==> config.mk <==
export PLATFORM = ihp-sg13g2
export DESIGN_NAME = input_conditioner
export DESIGN_NICKNAME = d
export VERILOG_FILES = /design/src/rtl/input_cond_pkg.sv /design/src/rtl/input_conditioner_sync2.sv /design/src/rtl/input_conditioner.sv
export SDC_FILE = /design/constraint.sdc
export NUM_CORES = 1
export LEC_CHECK = 0
export BUFFER_PORTS_ARGS = -buffer_cell sg13g2_buf_2
export CAP_MARGIN = 20
export CORE_UTILIZATION = 40
export DETAILED_ROUTE_END_ITERATION = 10
export PLACE_DENSITY = 0.65
export SLEW_MARGIN = 5
export SYNTH_ARGS = -nofsm -noshare
export SYNTH_HDL_FRONTEND = slang
export SYNTH_HIERARCHICAL = 1
export SYNTH_SLANG_ARGS = --single-unit
==> constraint.sdc <==
create_clock -name clk -period 1.85 [get_ports clk]
set_clock_uncertainty 0.05 [all_clocks]
set_input_delay 0.555 -clock clk [delete_from_list [all_inputs] [get_ports clk]]
set_output_delay 0.555 -clock clk [all_outputs]
set_load 0.05 [all_outputs]
==> src/rtl/input_cond_pkg.sv <==
// Shared constants for the input conditioner: button FSM state encodings
// and default timing for a 100 MHz system clock.
package input_cond_pkg;

  // Button debounce FSM states
  localparam logic [1:0] IDLE         = 2'd0;
  localparam logic [1:0] PRESS_WAIT   = 2'd1;
  localparam logic [1:0] HELD         = 2'd2;
  localparam logic [1:0] RELEASE_WAIT = 2'd3;

  // Defaults: 9 slide switches, 10 ms debounce, 1 s long press at 100 MHz
  localparam int unsigned DEF_SW_W            = 32'd9;
  localparam int unsigned DEF_DEBOUNCE_CYCLES = 32'd1000000;
  localparam int unsigned DEF_LONG_CYCLES     = 32'd100000000;

endpackage

==> src/rtl/input_conditioner_sync2.sv <==
// Two-flop synchroniser, parameterised width, asynchronous active-low reset.
module sync2 #(
  parameter int unsigned W = 32'd1
) (
  input  logic         clk,
  input  logic         rst_n,
  input  logic [W-1:0] i_d,
  output logic [W-1:0] o_q
);

  logic [W-1:0] r_meta;
  logic [W-1:0] r_sync;

  // Two-stage capture of the asynchronous input into the clk domain
  always_ff @(posedge clk or negedge rst_n) begin
    if (!rst_n) begin
      r_meta <= '0;
      r_sync <= '0;
    end else begin
      r_meta <= i_d;
      r_sync <= r_meta;
    end
  end

  assign o_q = r_sync;

endmodule

==> src/rtl/input_conditioner.sv <==
// Input conditioner: synchronises and debounces the switch bank and the
// push-button, producing clean levels plus single-cycle event pulses.
// Optional long-press detection is built when INPUT_COND_LONG_PRESS_EN is
// defined; otherwise btn_long is tied low.
module input_conditioner
  import input_cond_pkg::*;
#(
  parameter int unsigned SW_W            = DEF_SW_W,
  parameter int unsigned DEBOUNCE_CYCLES = DEF_DEBOUNCE_CYCLES,
  parameter int unsigned LONG_CYCLES     = DEF_LONG_CYCLES
) (
  input  logic            clk,
  input  logic            rst_n,
  input  logic [SW_W-1:0] sw_raw,
  input  logic            btn_raw,
  output logic [SW_W-1:0] sw_clean,
  output logic            sw_changed,
  output logic            btn_level,
  output logic            btn_press,
  output logic            btn_release,
  output logic            btn_long
);

  localparam int unsigned     CNT_W    = $clog2(DEBOUNCE_CYCLES);
  localparam logic [CNT_W-1:0] CNT_LAST = CNT_W'(DEBOUNCE_CYCLES - 32'd1);
  localparam logic [CNT_W-1:0] CNT_ONE  = CNT_W'(32'd1);

  // Reject parameter sets where the long-press window cannot exceed debounce
  if ((DEBOUNCE_CYCLES < 32'd2) || (LONG_CYCLES <= DEBOUNCE_CYCLES)) begin : g_param_check
    $error("input_conditioner: illegal DEBOUNCE_CYCLES/LONG_CYCLES combination");
  end

  logic [SW_W-1:0]  w_s_s;
  logic [0:0]       w_b_vec;
  logic             w_b_s;

  logic [1:0]       r_state;
  logic [CNT_W-1:0] r_cnt;
  logic             r_btn_level;
  logic             r_btn_press;
  logic             r_btn_release;

  logic [CNT_W-1:0] r_tick_cnt;
  logic             w_tick;
  logic [SW_W-1:0]  r_sw_prev;
  logic [SW_W-1:0]  r_sw_clean;
  logic             r_sw_changed;

  sync2 #(.W(SW_W)) u_sync_sw (
    .clk   (clk),
    .rst_n (rst_n),
    .i_d   (sw_raw),
    .o_q   (w_s_s)
  );

  sync2 #(.W(32'd1)) u_sync_btn (
    .clk   (clk),
    .rst_n (rst_n),
    .i_d   (btn_raw),
    .o_q   (w_b_vec)
  );

  assign w_b_s = w_b_vec[0];

  // Button debounce FSM: a level must be stable for DEBOUNCE_CYCLES to count
  always_ff @(posedge clk or negedge rst_n) begin
    if (!rst_n) begin
      r_state       <= IDLE;
      r_cnt         <= '0;
      r_btn_level   <= 1'b0;
      r_btn_press   <= 1'b0;
      r_btn_release <= 1'b0;
    end else begin
      r_btn_press   <= 1'b0;
      r_btn_release <= 1'b0;
      case (r_state)
        IDLE: begin
          if (w_b_s) begin
            r_state <= PRESS_WAIT;
            r_cnt   <= '0;
          end
        end
        PRESS_WAIT: begin
          if (!w_b_s) begin
            r_state <= IDLE;
          end else if (r_cnt == CNT_LAST) begin
            r_state     <= HELD;
            r_btn_level <= 1'b1;
            r_btn_press <= 1'b1;
          end else begin
            r_cnt <= r_cnt + CNT_ONE;
          end
        end
        HELD: begin
          if (!w_b_s) begin
            r_state <= RELEASE_WAIT;
            r_cnt   <= '0;
          end
        end
        RELEASE_WAIT: begin
          if (w_b_s) begin
            r_state <= HELD;
          end else if (r_cnt == CNT_LAST) begin
            r_state       <= IDLE;
            r_btn_level   <= 1'b0;
            r_btn_release <= 1'b1;
          end else begin
            r_cnt <= r_cnt + CNT_ONE;
          end
        end
        default: begin
          r_state     <= IDLE;
          r_cnt       <= '0;
          r_btn_level <= 1'b0;
        end
      endcase
    end
  end

  assign w_tick = (r_tick_cnt == CNT_LAST);

  // Free-running sample tick for the switch bank, independent of the button
  always_ff @(posedge clk or negedge rst_n) begin
    if (!rst_n) begin
      r_tick_cnt <= '0;
    end else if (w_tick) begin
      r_tick_cnt <= '0;
    end else begin
      r_tick_cnt <= r_tick_cnt + CNT_ONE;
    end
  end

  // Switch bank accepts a value only when equal on two consecutive ticks
  always_ff @(posedge clk or negedge rst_n) begin
    if (!rst_n) begin
      r_sw_prev    <= '0;
      r_sw_clean   <= '0;
      r_sw_changed <= 1'b0;
    end else begin
      r_sw_changed <= 1'b0;
      if (w_tick) begin
        r_sw_prev <= w_s_s;
        if ((w_s_s == r_sw_prev) && (w_s_s != r_sw_clean)) begin
          r_sw_clean   <= w_s_s;
          r_sw_changed <= 1'b1;
        end
      end
    end
  end

`ifdef INPUT_COND_LONG_PRESS_EN
  localparam int unsigned      HOLD_W    = $clog2(LONG_CYCLES);
  localparam logic [HOLD_W-1:0] HOLD_LAST = HOLD_W'(LONG_CYCLES - 32'd1);
  localparam logic [HOLD_W-1:0] HOLD_ONE  = HOLD_W'(32'd1);

  logic [HOLD_W-1:0] r_hold_cnt;
  logic              r_long_fired;
  logic              r_btn_long;
  logic              w_holding;

  // Release bounces stay inside the press, so the hold count keeps running
  assign w_holding = (r_state == HELD) || (r_state == RELEASE_WAIT);

  // Hold counter saturates; one long pulse per press while still HELD
  always_ff @(posedge clk or negedge rst_n) begin
    if (!rst_n) begin
      r_hold_cnt   <= '0;
      r_long_fired <= 1'b0;
      r_btn_long   <= 1'b0;
    end else if (r_state == IDLE) begin
      r_hold_cnt   <= '0;
      r_long_fired <= 1'b0;
      r_btn_long   <= 1'b0;
    end else begin
      r_btn_long <= 1'b0;
      if (w_holding && (r_hold_cnt != HOLD_LAST)) begin
        r_hold_cnt <= r_hold_cnt + HOLD_ONE;
      end
      if ((r_state == HELD) && (r_hold_cnt == HOLD_LAST) && !r_long_fired) begin
        r_btn_long   <= 1'b1;
        r_long_fired <= 1'b1;
      end
    end
  end

  assign btn_long = r_btn_long;
`else
  assign btn_long = 1'b0;
`endif

  assign sw_clean    = r_sw_clean;
  assign sw_changed  = r_sw_changed;
  assign btn_level   = r_btn_level;
  assign btn_press   = r_btn_press;
  assign btn_release = r_btn_release;

endmodule

# [Word level (Yosys, flattened, before mapping)]
# Cells that the tools add are included.
[word_totals] register_bits=84 inputBits=12 elab_cells=63
[classes] addsub=2 n_eq_ne=15 muxes=26 n_reduce_logical=7
[ops] op="$mux W20" count=6
[ops] op="$pmux W20 S4" count=1
[ops] op="$add A20 B1 Y20 const B" count=2
[ops] op="$eq A20 B20 Y1 const B" count=2
[ops] op="$mux W2" count=6
[ops] op="$mux W1" count=11
[ops] op="$eq A9 B9 Y1" count=1
[ops] op="$ne A9 B9 Y1" count=1
[ops] op="$ne A2 B2 Y1 const B" count=4
[ops] op="$pmux W2 S4" count=1
[ops] op="$reduce_and A4 Y1" count=2
[ops] op="$reduce_and A5 Y1" count=1
[ops] op="$eq A2 B2 Y1 const B" count=2
[ops] op="$ne A2 B1 Y1 const B" count=2
[ops] op="$ne A3 B2 Y1 const B" count=1
[ops] op="$ne A3 B3 Y1 const B" count=1
[ops] op="$eq A2 B1 Y1 const B" count=1
[ops] op="$logic_not A2 Y1" count=1
[ops] op="$pmux W1 S2" count=1
[ops] op="$reduce_and A2 Y1" count=1
[ops] op="$reduce_bool A2 Y1" count=1
[ops] op="$logic_and A1 B1 Y1" count=1

# [Logic depth before layout (Yosys ltp)]
[logic_depth] ltp_word=4 depth_mapped=7 depth_no_buf=5

# [Cells and area by module]
# Netlist, hierarchy kept.
[modules_own_cells] module="input_conditioner" instances=1 cells_per_inst=310 area_each_um2=5784.3 seq_area_each_um2=3135.3
[modules_own_cells] module="sync2 (u_sync_sw)" instances=1 cells_per_inst=18 area_each_um2=881.8 seq_area_each_um2=881.8
[modules_own_cells] module="sync2 (u_sync_btn)" instances=1 cells_per_inst=2 area_each_um2=98.0 seq_area_each_um2=98.0

# [Worst setup path after synthesis]
# No wires, ideal clock.
[synth_timing] path_kind="register to register" startpoint="reg r_tick_cnt[1]" endpoint="reg r_sw_prev[1]" setup_time_ns=0.122 arrival_ns=1.200 setup_slack_ns=0.478 stages_incl_launch_ff=6 path_buffers=1 synth_period_minus_slack_ns=1.372 cell_sequence="dfrbpq_1 and4_1 nand3_1 nor4_2 buf_2 mux2_1"
[synth_via] elab_chain_len=1
[synth_lines] item="from (decl)" line="input_conditioner.sv:43" rtl="logic [CNT_W-1:0] r_tick_cnt;"
[synth_lines] item="from (signal assigned)" line="input_conditioner.sv:129" rtl="r_tick_cnt <= r_tick_cnt + CNT_ONE;"
[synth_lines] item="$eq A20 B20 Y1" line="input_conditioner.sv:120" rtl="assign w_tick = (r_tick_cnt == CNT_LAST);"
[synth_lines] item="to (signal assigned)" line="input_conditioner.sv:142" rtl="r_sw_prev <= w_s_s;"
[synth_lines] item="to (decl)" line="input_conditioner.sv:45" rtl="logic [SW_W-1:0] r_sw_prev;"
# No other way between the ends.
# A chain may end at the register's enable or synchronous reset.

# [Worst setup path after layout]
[layout_timing] startpoint="reg r_tick_cnt[1]" endpoint="reg r_sw_prev[6]"
# Same word-level chain as after synthesis.

==> results.md <==
- Max-cap viol count: 0
- Yosys warns: 5
- Max-fanout violation count: 1
- Outcome: finished with violations
- First-pass DRT Iterations: 4
- Initial core utilization: 0.406
- Startpoint types: flop
- Initial antenna violation count: 0
- Max Fclk: 0.642 GHz
- Floorplan core area: 0.0167 sq mm
- Synth area leaders: dfrbpq_1 (61%), mux2_1 (5.6%), xnor2_1 (4.1%), o21ai_1 (3.8%), xor2_1 (3.2%)
- CTS Sinks: 84
- Setup CP Type: reg2reg
- Final hold viol count: 0
- Final Setup Violations: 0
- RR Startpoint: r_tick_cnt[1]$_DFF_PN0_
- Post-cts gate resize count: 0
- Worst path depth: 6
- Die area: 0.0272 sq mm
- Final period util: 0.842
- Min Clock Period, post-route: 1560 ps
- DR WL/cell: 23.6 um
- Worst EP required: 2010 ps
- Sequential share of the synthesized area: 0.608
- Critical Path Source: r_tick_cnt[1]$_DFF_PN0_
- Switching Share: 0.146
- R2R Path End: r_sw_prev[6]$_DFFE_PN0P_
- Largest net degree at the start of global routing: 17
- Post-synthesis instance area: 0.00676 sq mm
- Worst-Skew Late Latency: 330 ps
- Post-DP HPWL: 6930 um
- Slowest CP cell: dfrbpq_1
- Slew HR: 0.824
- Final wirelength: 9500 um
- Post-Synthesis Cells: 330
- Ant diodes: 0
- Clock root cell: buf_4
- Gr ovfl total: 0
- Metal4 wire len: 47 um
- Cell taking the most area after synthesis: dfrbpq_1
- Clock Power Share: 0.304
- Max-slew violations: 0
- Maximum net fanout on the critical path: 8
- GR Util All Layers: 0.0508
- GP Congestion: 0.460
- Ports: 26
- # rows: 34
- Chip width: 165 um
- Setup Total Neg Slack: 0 ps
- Max stage delay on crit path: 230 ps
- Share of cells above drive strength 1: 0.109
- Die Ht: 165 um
- Worst slew pin tran: 441 ps
- Mean Syn Cell Area: 20.5 sq um
- Port Buf Inserts: 24
- P_leak: 606 nW
- TritonCTS clock tree: built
- Combined buffer and inverter count along the critical path: 2
- Failing checks: fanout limit
- Critical Path Sink Type: flop
- Clock transition at path regs: 30 ps
- Int Pwr: 3.19 mW
- Net switching power figure: 546 uW
- WHS Path Cells: 0
- Vias per cell: 6.31
- Tapcells: 0
- Remaining routing DRC violations: 0
- CP Cell Sequence: and4_1, nand3_1, nor4_2, buf_1, buf_1, mux2_1
- Gate power share: 0.022
- Metal2 wire length: 5190 um
- Net Count, Synth: 342
- R2r setup slk: 290 ps
- Area Growth Syn to Fin: 12.0%
- Top cell family by delay on the critical path: simple AND/OR/NAND/NOR gates
- # hold bufs at CTS: 0
- Worst R2R Path Depth: 6
- P per Cell Area: 493 mW/mm^2
- Via count: 2541
- Maximum VDD drop: 0.00623 V
- Critical path arrival: 1720 ps
- Worst Hold Class: reg2reg
- Fin nets: 405
- Worst hold slack: 143 ps
- TritonCTS buffer count: 17
- #FFs+latches synth: 84
- Setup Buffers After CTS: 0
- Most frequent cells in the layout: dfrbpq_1 (84), o21ai_1 (28), buf_1 (27), buf_2 (25), inv_1 (24)
- Setup crit end: r_sw_prev[6]$_DFFE_PN0P_
- Final core occ: 0.455
- Unrepaired setup endpoints after global routing: false
- Sequential Power Share: 0.674
- Synth cell types: 27
- Most common cell after layout, fill and taps aside: dfrbpq_1
- First-pass GRT wire length: 16000 um
- Crit path top cell by count: buf_1
- H-tree Lvls: 4
- DR iter-0 viols: 105
- Vias in the first global route: 2744
- CTS Buffer Depth: 2
- Top-area cell type share of the netlist area: 0.608
- Most used DFF post-synth: dfrbpq_1
- Metal3 Wirelength: 4260 um
- Antenna viol nets, final: 0
[logic make-up (layout without fill, tap and decap cells)]
group	count (synthesis)	after routing	synth area share
muxes	21	21	0.0563
xor gates and xnor gates	34	34	0.0730
and+or+nand+nor	118	118	0.171
other	1	1	0.00107
buffers and inverters	20	93	0.0196
AOI/OAI and AO/OA	52	52	0.0708
DFF	84	84	0.608
[power by group through the flow]
stage                     clock network [mW]  logic [mW]  registers [mW]
after floorplan                            0      0.0389            2.53
after global placement                     0      0.0811            2.54
after detailed placement                   0      0.0838            2.54
after CTS                               1.16      0.0839            2.52
after global routing                    1.24      0.0942            2.52
final                                   1.14      0.0827            2.52
[layout make-up]
cell class                 count  area, sq um
sequential                    84         4120
timing repair buffer          52          423
fill                         965         9080
clock buffer                  17          392
multi-input combinational    225         2510
inverter                      12         65.3
tie                            1         7.26
clock inverter                12         65.3
[synthesized netlist by cell type (all sizes together) (10+ instances only)]
master	instances
a21oi	22
inv	12
nor3	13
nor2	15
o21ai	28
nand3	17
nand2	17
xor2	15
xnor2	19
nand4	10
mux2	21
dfrbpq	84
[sequential cells by signal, indices dropped and copies added (netlist names)]
signal and count:
u_sync_btn/o_q 1, btn_release 1, sw_clean 9, btn_level 1, btn_press 1, r_sw_prev 9, u_sync_sw/o_q 9, u_sync_sw/r_meta 9
r_tick_cnt 20, u_sync_btn/r_meta 1, r_state 2, r_cnt 20, sw_changed 1
[metrics by stage]
step / area, sq um / setup slack, ps / std cells / power, mW
floorplan: 6760 / 478 / 330 / 2.57
global placement: 7120 / 269 / 374 / 2.62
detailed placement: 7120 / 270 / 374 / 2.62
CTS: 7580 / 257 / 403 / 3.76
global route: 7580 / 141 / 403 / 3.85
finish: 7580 / 293 / 403 / 3.73
[metal layers]
layer,global-route usage,up-vias,share of wire
Metal1,-,1373,-
Metal2,0.124,1146,0.55
Metal3,0.0835,22,0.45
Metal4,0,0,0.0049
Metal5,0,-,0
[worst register-to-register path, stage delays in order (launching register included)]
cell and delay (ps):
dfrbpq_1 230, and4_1 180, nand3_1 130, nor4_2 200
buf_1 200, buf_1 230, mux2_1 210
[how the worst min path moves through the flow]
stage,from,endpoint,slack (ps)
detailed placement,u_sync_sw/r_meta[2]$_DFF_PN0_,u_sync_sw/o_q[2]$_DFF_PN0_,130
global route,u_sync_sw/r_meta[2]$_DFF_PN0_,u_sync_sw/o_q[2]$_DFF_PN0_,150
CTS,u_sync_sw/r_meta[2]$_DFF_PN0_,u_sync_sw/o_q[2]$_DFF_PN0_,140
floorplan,u_sync_btn/r_meta$_DFF_PN0_,u_sync_btn/o_q$_DFF_PN0_,130
global placement,u_sync_sw/r_meta[7]$_DFF_PN0_,u_sync_sw/o_q[7]$_DFF_PN0_,130
finish,u_sync_sw/r_meta[7]$_DFF_PN0_,u_sync_sw/o_q[7]$_DFF_PN0_,140
Power figures use the tool's default switching activity.
